`src/rtl/fpga_bootrom_arbiter.sv`:
```
// Two-port round-robin arbiter in front of the single-port FPGA bootrom; read data returns one cycle after grant.
// Define FPGA_BOOTROM_ARB_ERR_EN to reject misaligned or out-of-window accesses with an error response.
module fpga_bootrom_arbiter #(
  parameter int unsigned ROM_ADDR_WIDTH = 10,
  parameter int unsigned DATA_WIDTH     = 32,
  parameter logic [31:0] BASE_ADDR      = 32'h1A00_0000,
  parameter int unsigned ROM_WORDS      = 3
) (
  input  logic                      CLK,
  input  logic                      RST,
  input  logic                      instr_req_i,
  input  logic [31:0]               instr_addr_i,
  output logic                      instr_gnt_o,
  output logic                      instr_rvalid_o,
  output logic [DATA_WIDTH-1:0]     instr_rdata_o,
  output logic                      instr_err_o,
  input  logic                      data_req_i,
  input  logic [31:0]               data_addr_i,
  output logic                      data_gnt_o,
  output logic                      data_rvalid_o,
  output logic [DATA_WIDTH-1:0]     data_rdata_o,
  output logic                      data_err_o,
  output logic                      rom_cen_o,
  output logic [ROM_ADDR_WIDTH-1:0] rom_a_o,
  input  logic [DATA_WIDTH-1:0]     rom_q_i
);

  typedef enum logic [1:0] {IDLE, RESP_I, RESP_D} resp_state_t;
  typedef enum logic {GRANT_INSTR, GRANT_DATA} port_t;

  resp_state_t               resp_state;
  port_t                     last_grant;
  logic                      resp_err;
  logic                      instr_gnt;
  logic                      data_gnt;
  logic                      any_gnt;
  logic                      acc_illegal;
  logic                      rom_access;
  logic [31:0]               sel_addr;
  logic [ROM_ADDR_WIDTH-1:0] sel_index;

  // Under contention the port that did not win last time gets the grant.
  always_comb begin
    instr_gnt = ~RST & instr_req_i & (~data_req_i | (last_grant == GRANT_DATA));
    data_gnt  = ~RST & data_req_i & (~instr_req_i | (last_grant == GRANT_INSTR));
    any_gnt   = instr_gnt | data_gnt;
    sel_addr  = data_gnt ? data_addr_i : instr_addr_i;
    sel_index = ROM_ADDR_WIDTH'((sel_addr - BASE_ADDR) >> 2);
  end

`ifdef FPGA_BOOTROM_ARB_ERR_EN
  logic [31:0] word_full;

  // The range check uses the untruncated word index so aliases above the ROM are rejected.
  always_comb begin
    word_full   = (sel_addr - BASE_ADDR) >> 2;
    acc_illegal = (sel_addr[1:0] != 2'b00) | (sel_addr < BASE_ADDR) | (word_full >= ROM_WORDS);
  end
`else
  assign acc_illegal = 1'b0;
`endif

  always_comb begin
    rom_access = any_gnt & ~acc_illegal;
    rom_cen_o  = ~rom_access;
    rom_a_o    = rom_access ? sel_index : '0;
  end

  always_ff @(posedge CLK) begin
    if (RST) begin
      resp_state <= IDLE;
      last_grant <= GRANT_DATA;
      resp_err   <= 1'b0;
    end else begin
      resp_err <= any_gnt & acc_illegal;
      if (instr_gnt) begin
        resp_state <= RESP_I;
        last_grant <= GRANT_INSTR;
      end else if (data_gnt) begin
        resp_state <= RESP_D;
        last_grant <= GRANT_DATA;
      end else begin
        resp_state <= IDLE;
      end
    end
  end

  // Responses are masked while RST is high so a pending read is dropped immediately.
  always_comb begin
    instr_gnt_o    = instr_gnt;
    data_gnt_o     = data_gnt;
    instr_rvalid_o = ~RST & (resp_state == RESP_I);
    data_rvalid_o  = ~RST & (resp_state == RESP_D);
    instr_rdata_o  = (instr_rvalid_o & ~resp_err) ? rom_q_i : '0;
    data_rdata_o   = (data_rvalid_o & ~resp_err) ? rom_q_i : '0;
    instr_err_o    = instr_rvalid_o & resp_err;
    data_err_o     = data_rvalid_o & resp_err;
  end

endmodule

```
`config.mk`:
```
export PLATFORM = asap7
export DESIGN_NAME = fpga_bootrom_arbiter
export DESIGN_NICKNAME = d
export VERILOG_FILES = /design/src/rtl/fpga_bootrom_arbiter.sv
export SDC_FILE = /design/constraint.sdc
export NUM_CORES = 1
export LEC_CHECK = 0
export BUFFER_PORTS_ARGS = -buffer_cell BUFx2_ASAP7_75t_R
export CELL_PAD_IN_SITES_DETAIL_PLACEMENT = 1
export CELL_PAD_IN_SITES_GLOBAL_PLACEMENT = 1
export CORE_UTILIZATION = 17
export CORNER = WC
export CTS_CLUSTER_SIZE = 24
export DETAILED_ROUTE_END_ITERATION = 6
export PLACE_DENSITY_LB_ADDON = 0.1
export SYNTH_ARGS = -nofsm -noshare
export SYNTH_HDL_FRONTEND = slang
export SYNTH_SLANG_ARGS = --single-unit
```
`constraint.sdc`:
```
# times in ps, capacitances in fF
create_clock -name CLK -period 520 [get_ports CLK]
set_input_delay 52 -clock CLK [delete_from_list [all_inputs] [get_ports CLK]]
set_output_delay 52 -clock CLK [all_outputs]
set_load 1 [all_outputs]
```
# [Word-level counts from Yosys, hierarchy flattened]
# Cells that the tools add are included.
# Widths: inputs -> output; s select.
[word_totals] regBits=3 in_bits=100 out_inout_bits=81 wordCells=30
[classes] n_addsub=1 eq_ne=2 muxes=8 bitwise=14 reduce_logical=2
[op_table] op="$mux 32" count=2
[op_table] op="$mux 12" count=1
[op_table] op="$sub 12x1->12 const B" count=1
[op_table] op="$mux 10" count=1
[op_table] op="$and 1x1->1" count=6
[op_table] op="$not 1->1" count=5
[op_table] op="$mux 1" count=3
[op_table] op="$or 1x1->1" count=3
[op_table] op="$eq 2x1->1 const B" count=1
[op_table] op="$eq 2x2->1 const B" count=1
[op_table] op="$mux 2" count=1
[op_table] op="$reduce_bool 2->1" count=1
[op_table] op="$reduce_or 2->1" count=1

# [Longest topological paths before layout]
# Gate-level depths: netlist of the first run.
[logic_depth] depth_word=6 depth_mapped=5 ltp_nobuf=3

# [Worst setup path before layout of the first run]
# No wires, ideal clock.
[synth_timing] path_type="reg-to-output" start="register last_grant" end="output rom_a_o[1]" arrival_time_ps=229.3 required_ps=468.0 slack_ps=238.7 stages_incl_launch_ff=5 path_buffers=2 path_cell_list="DFFHQNx1 OA21x2 BUFx6f AO32x1 BUFx3"
[synth_via] elab_chain_cells=6 elab_cells_between_ends=9 classes_between="1 x add/sub; 2 x mux; 6 x bitwise"
[synth_rtl] item="start, declared" line="32" source="port_t last_grant;"
[synth_rtl] item="start signal, assigned" line="72" source="last_grant <= GRANT_DATA;"
[synth_rtl] item="start signal, assigned" line="78" source="last_grant <= GRANT_INSTR;"
[synth_rtl] item="start signal, assigned" line="81" source="last_grant <= GRANT_DATA;"
[synth_rtl] item="$not 1->1" line="45" source="data_gnt = ~RST & data_req_i & (~instr_req_i | (last_grant == GRANT_INSTR));"
[synth_rtl] item="$or 1x1->1" line="45"
[synth_rtl] item="$and 1x1->1" line="45"
[synth_rtl] item="$mux 12" line="47" source="sel_addr = data_gnt ? data_addr_i : instr_addr_i;"
[synth_rtl] item="$sub 12x1->12" line="48" source="sel_index = ROM_ADDR_WIDTH'((sel_addr - BASE_ADDR) >> 2);"
[synth_rtl] item="$mux 10 (*)" line="66" source="rom_a_o = rom_access ? sel_index : '0;"
[synth_rtl] item="end, declared" line="24" source="output logic [ROM_ADDR_WIDTH-1:0] rom_a_o,"
# Mark *: on every way between the ends. The rest lies on a longest branch, timed or not.

# [Final worst setup path of the first run]
[layout_timing] start="register resp_state[1]" end="output data_rdata_o[8]"
[layout_via] elab_chain_cells=3
[layout_rtl] item="start, declared" line="31" source="resp_state_t resp_state;"
[layout_rtl] item="start signal, assigned" line="71" source="resp_state <= IDLE;"
[layout_rtl] item="start signal, assigned" line="77" source="resp_state <= RESP_I;"
[layout_rtl] item="start signal, assigned" line="80" source="resp_state <= RESP_D;"
[layout_rtl] item="$eq 2x2->1" line="93" source="data_rvalid_o = ~RST & (resp_state == RESP_D);"
[layout_rtl] item="$and 1x1->1" line="93"
[layout_rtl] item="$mux 32" line="95" source="data_rdata_o = (data_rvalid_o & ~resp_err) ? rom_q_i : '0;"
[layout_rtl] item="end, declared" line="21" source="output logic [DATA_WIDTH-1:0] data_rdata_o,"
# No other way between the ends.

==> flow_summary.json, run 1 <==
{
  "irDropWorstVdd_mv": 0.383,
  "clk_pin_slew_ps": 15,
  "placedInstanceArea_um2": 22.0,
  "die_y_um": 10.6,
  "fin_skew_ps": 2.09,
  "gr-usage-m3": 0.113,
  "vias": 1750,
  "cts_made_buffers": 3,
  "power_density_nw_per_um2": 1720,
  "power_switching_uw": 13.7,
  "hold_end": "resp_state[0]",
  "drt_pass1_iterations": 3,
  "die-area_um2": 111,
  "cts-root-buf": "BUFx2",
  "synth_cell_types": 15,
  "cp.required_ps": 468,
  "power_uw": 38.3,
  "totalWireLength_um": 564,
  "endpoint_kind": "primary output",
  "async_flop_share": 0,
  "globalplace.congestion": 0.512,
  "place_inst": 305,
  "final_cell_area_um2": 22.2,
  "portBuffers": 134,
  "rsz0062_at_grt": "false",
  "min_period_ps": 401,
  "drive_gt1_frac": 0.644,
  "syn_inst": 135,
  "p_leak_nw": 341,
  "finalCritPeriodShare": 0.770,
  "max_cap_violations": 0,
  "combPwrFrac": 0.612,
  "power.share.clock": 0.230,
  "seqPwrFrac": 0.158,
  "drv_slew": 0,
  "hold_class": "in2reg",
  "diodes": 0,
  "ant_nets": 0,
  "seq_area_frac_synth": 0.0703,
  "overflow": 0,
  "crit_type": "reg2out",
  "avgSynthCellArea_um2": 0.0921,
  "drt_iter0_drc": 63,
  "wl_m4_um": 64,
  "ys_warn_count": 1,
  "crit_fanout": 32,
  "io_pins": 181,
  "arrival_ps": 349,
  "synth_top_area_share": 0.478,
  "row_count": 31,
  "synth_ff_type": "DFFHQNx1",
  "r2r_setup_slack_ps": 310,
  "grt_use_m2": 0.111,
  "first_global_vias": 1705,
  "cts.sinks": 3,
  "top_usage_layer": "M3",
  "fmax_mhz": 2500,
  "cts_setup_buffers": 0,
  "drc": 0,
  "core_um2": 71.0,
  "final_util": 0.314,
  "finalSetupViolations": 0,
  "cp-start-kind": "register",
  "min_from": "instr_req_i",
  "fin_ws_ps": 119,
  "hold_slack_ps": 44.5,
  "yosysTopAreaCell": "AND3x1",
  "grt_pass1_wl_um": 839,
  "grt.m4_usage": 0.0259,
  "r2r_cells": 3,
  "htreeDepth": 1,
  "hold_viol": 0,
  "power.share.switching": 0.359,
  "cts_tree": "done",
  "wl_per_cell_um": 1.83,
  "vias_per_cell": 5.66,
  "wl_m2_um": 183,
  "netlist_top_cells_count": "68 x AND3x1, 17 x BUFx2, 14 x AND2x2",
  "cts_hold_buffers": 0,
  "maxSlewHeadroom": 0.351,
  "rr_startpoint": "last_grant",
  "track_usage": 0.0583,
  "yosys-top-cells-area": "AND3x1 48%, BUFx2 10%, AND2x2 9.8%, AO32x1 9.4%, BUFx3 7.7%",
  "min_path_cells": 2,
  "cts_max_path_buffers": 2,
  "wl_m3_um": 247,
  "grt_max_degree": 64,
  "area_growth_pct": 78.9,
  "worst_slew_pin_slew_ps": 208,
  "syn_area_um2": 12.4,
  "dpl_worst_slack_ps": 142,
  "final_cells": 309,
  "ctsResizeCount": 0,
  "clock_latency_ps": 50,
  "outcome": "complete, no violations",
  "p_int_uw": 24.2,
  "dp_hpwl_um": 462,
  "final_nets": 348,
  "start_util": 0.175,
  "die_x_um": 10.6,
  "regToRegEndpoint": "last_grant",
  "tns_ps": 0,
  "yosys_register_bits": 3,
  "yosysMostFrequentCell": "AND3x1"
}
## kinds of logic (layout without fill, tap and decap cells)
logic type	Yosys count	after routing	share of synthesized area
other	1	2	0.00352
AOI/OAI and AO/OA	13	13	0.121
DFF	3	3	0.0703
buffers and inverters	34	145	0.208
and+or+nand+nor	84	84	0.598
## layout make-up
type                    instances  area [µm²]
fillers                       503        48.7
flip-flops and latches          3       0.875
repair buffers                136        9.99
clock buffers                   4       0.292
well taps                      62        1.81
multi-input cells              97        8.94
tie cells                       2      0.0875
inverters                       5       0.262
## critical path: stages, from the launching register on
cell	delay, ps
DFFHQNx1	83
INVx1	25
AND2x2	97
AND3x1	56
BUFx2	31
## power by group through the flow
| stage | clock network, mW | registers, mW | logic [mW] |
|---|---|---|---|
| 6_report | 0.00882 | 0.00605 | 0.0234 |
| 5_1_grt | 0.00949 | 0.00606 | 0.0250 |
| 4_1_cts | 0.00893 | 0.00605 | 0.0238 |
| 3_5_place_dp | 0 | 0.00617 | 0.0237 |
| 3_3_place_gp | 0 | 0.00617 | 0.0238 |
| 2_1_floorplan | 0 | 0.00613 | 0.0144 |
## worst max path at each step
stage	startpoint	to
6_report	resp_state[1]	data_rdata_o[8]
3_5_place_dp	RST	data_rdata_o[11]
3_3_place_gp	RST	data_rdata_o[1]
2_1_floorplan	last_grant	rom_a_o[1]
5_1_grt	resp_state[1]	data_rdata_o[4]
4_1_cts	resp_state[1]	data_rdata_o[17]
## placed cells by master, fill, tap and decap left out
cell type / count
INVx3: 1
INVx2: 1
BUFx2: 139
AND2x2: 14
AND2x6: 1
INVx1: 3
NAND2x1: 1
AO32x1: 10
OA211x2: 1
DFFHQNx1: 3
OAI21x1: 1
OA21x2: 1
BUFx6f: 1
TIELOx1: 2
AND3x1: 68
## routing by layer
layer / vias up / part of all wire
M1: 693 / -
M2: 804 / 0.32
M3: 167 / 0.44
M4: 86 / 0.11
M5: 0 / 0.12
M6: 0 / 0
M7: - / 0
## sequential cells by signal (all words and copies together) (netlist names)
| name | count |
|---|---|
| last_grant | 1 |
| resp_state | 2 |
Power figures use the tool's default switching activity.
==> run 2, diff against run 1 <==
Settings changed: CORE_UTILIZATION 17 to 16.
Clock period 520 ps to 370 ps, I/O delays scaled along.
==> flow_summary.json, run 2 (same netlist as run 1, synthesis figures left out) <==
{
  "die_x_um": 10.8,
  "grt_max_degree": 41,
  "finalSetupViolations": 0,
  "start_util": 0.165,
  "cts_made_buffers": 3,
  "io_pins": 181,
  "wl_m2_um": 184,
  "overflow": 0,
  "cts_max_path_buffers": 2,
  "final_common_cell": "BUFx2",
  "clk_pin_slew_ps": 14,
  "drt_iter0_drc": 37,
  "wl_per_cell_um": 1.79,
  "wl_m3_um": 244,
  "largestRegisters": "resp_state x2, last_grant x1",
  "power_density_nw_per_um2": 2400,
  "wl_m4_um": 71,
  "cp-start-kind": "register",
  "core_um2": 75.6,
  "diodes": 0,
  "rsz0062_at_grt": "false",
  "outcome": "complete, no violations",
  "final_cell_area_um2": 22.8,
  "ant_nets": 0,
  "clock_latency_ps": 50,
  "grt_pass1_wl_um": 804,
  "area_growth_pct": 83.3,
  "portBuffers": 134,
  "row_count": 32,
  "largest_reg_flops": 2,
  "cp.required_ps": 333,
  "fmax_mhz": 2820,
  "die_y_um": 10.8,
  "maxSlewHeadroom": 0.572,
  "drt_pass1_iterations": 2,
  "hold_class": "in2reg",
  "placedInstanceArea_um2": 22.4,
  "drv_slew": 0,
  "tns_ps": 0,
  "dp_hpwl_um": 460,
  "fin_skew_ps": 1.88,
  "final_cells": 314,
  "endpoint_kind": "primary output",
  "hold_viol": 0,
  "die-area_um2": 117,
  "cts-root-buf": "BUFx2",
  "ctsResizeCount": 0,
  "cts_hold_buffers": 0,
  "arrival_ps": 318,
  "globalplace.congestion": 0.523,
  "crit_fanout": 32,
  "vias_per_cell": 5.43,
  "finalCritPeriodShare": 0.960,
  "final_cell_mix": "139 x BUFx2, 68 x AND3x1, 14 x AND2x2",
  "p_leak_nw": 357,
  "irDropWorstVdd_mv": 0.507,
  "htreeDepth": 1,
  "drc": 0,
  "place_inst": 310,
  "crit_type": "reg2out",
  "min_period_ps": 355,
  "track_usage": 0.0542,
  "max_cap_violations": 0,
  "cts.sinks": 3,
  "cts_tree": "done",
  "final_nets": 351,
  "cts_setup_buffers": 0,
  "totalWireLength_um": 561,
  "worst_slew_pin_slew_ps": 137,
  "drive_gt1_frac": 0.648,
  "vias": 1705,
  "first_global_vias": 1648,
  "largest-register": "resp_state"
}
## run 2: metal layers
metal,part of all wire,global-route usage,vias up
M7,0,0,-
M5,0.11,0.0274,0
M6,0,0,0
M3,0.43,0.102,148
M1,-,-,699
M2,0.33,0.106,775
M4,0.13,0.0310,83
## run 2: layout make-up
| cell class | count | area, µm² |
|---|---|---|
| clock buffer | 4 | 0.292 |
| timing repair buffer | 139 | 10.5 |
| tie | 2 | 0.0875 |
| multi-input combinational | 97 | 8.94 |
| inverter | 5 | 0.262 |
| fill | 534 | 52.8 |
| tap | 64 | 1.87 |
| sequential | 3 | 0.875 |
## run 2: worst max-delay path, stage by stage (launching register included)
cell and delay (ps):
DFFHQNx1 84, INVx1 24, AND2x2 33, BUFx6f 42, AND3x1 45, BUFx2 30
## run 2: where the power goes
part,switching (mW),internal [mW],leakage [nW]
clock network,0.00383,0.00838,3.77
registers,0.000384,0.00812,8.88
logic,0.0151,0.0185,344
## run 2: final timing paths
path	startpoint	endpoint	slack (ps)	cells past startpoint
worst max register to register	last_grant	resp_state[1]	160	2
worst min-delay path	instr_req_i	resp_state[0]	30	2
worst min register to register	last_grant	resp_state[0]	119	2
worst max-delay path	resp_state[0]	instr_rdata_o[26]	15	5
## run 2: stage by stage
stage | setup WS [ps] | power, mW | util | hold slack (ps)
final | 14.8 | 0.0546 | 0.302 | 30.3
after global routing | 0.134 | 0.0577 | 0.302 | 27.1
after CTS | 5.52 | 0.0552 | 0.301 | 29.2
after global placement | 53.1 | 0.0428 | 0.297 | 85.3
after floorplan | 104 | 0.0287 | - | 40.9
after detailed placement | 52.8 | 0.0428 | 0.297 | 84.9
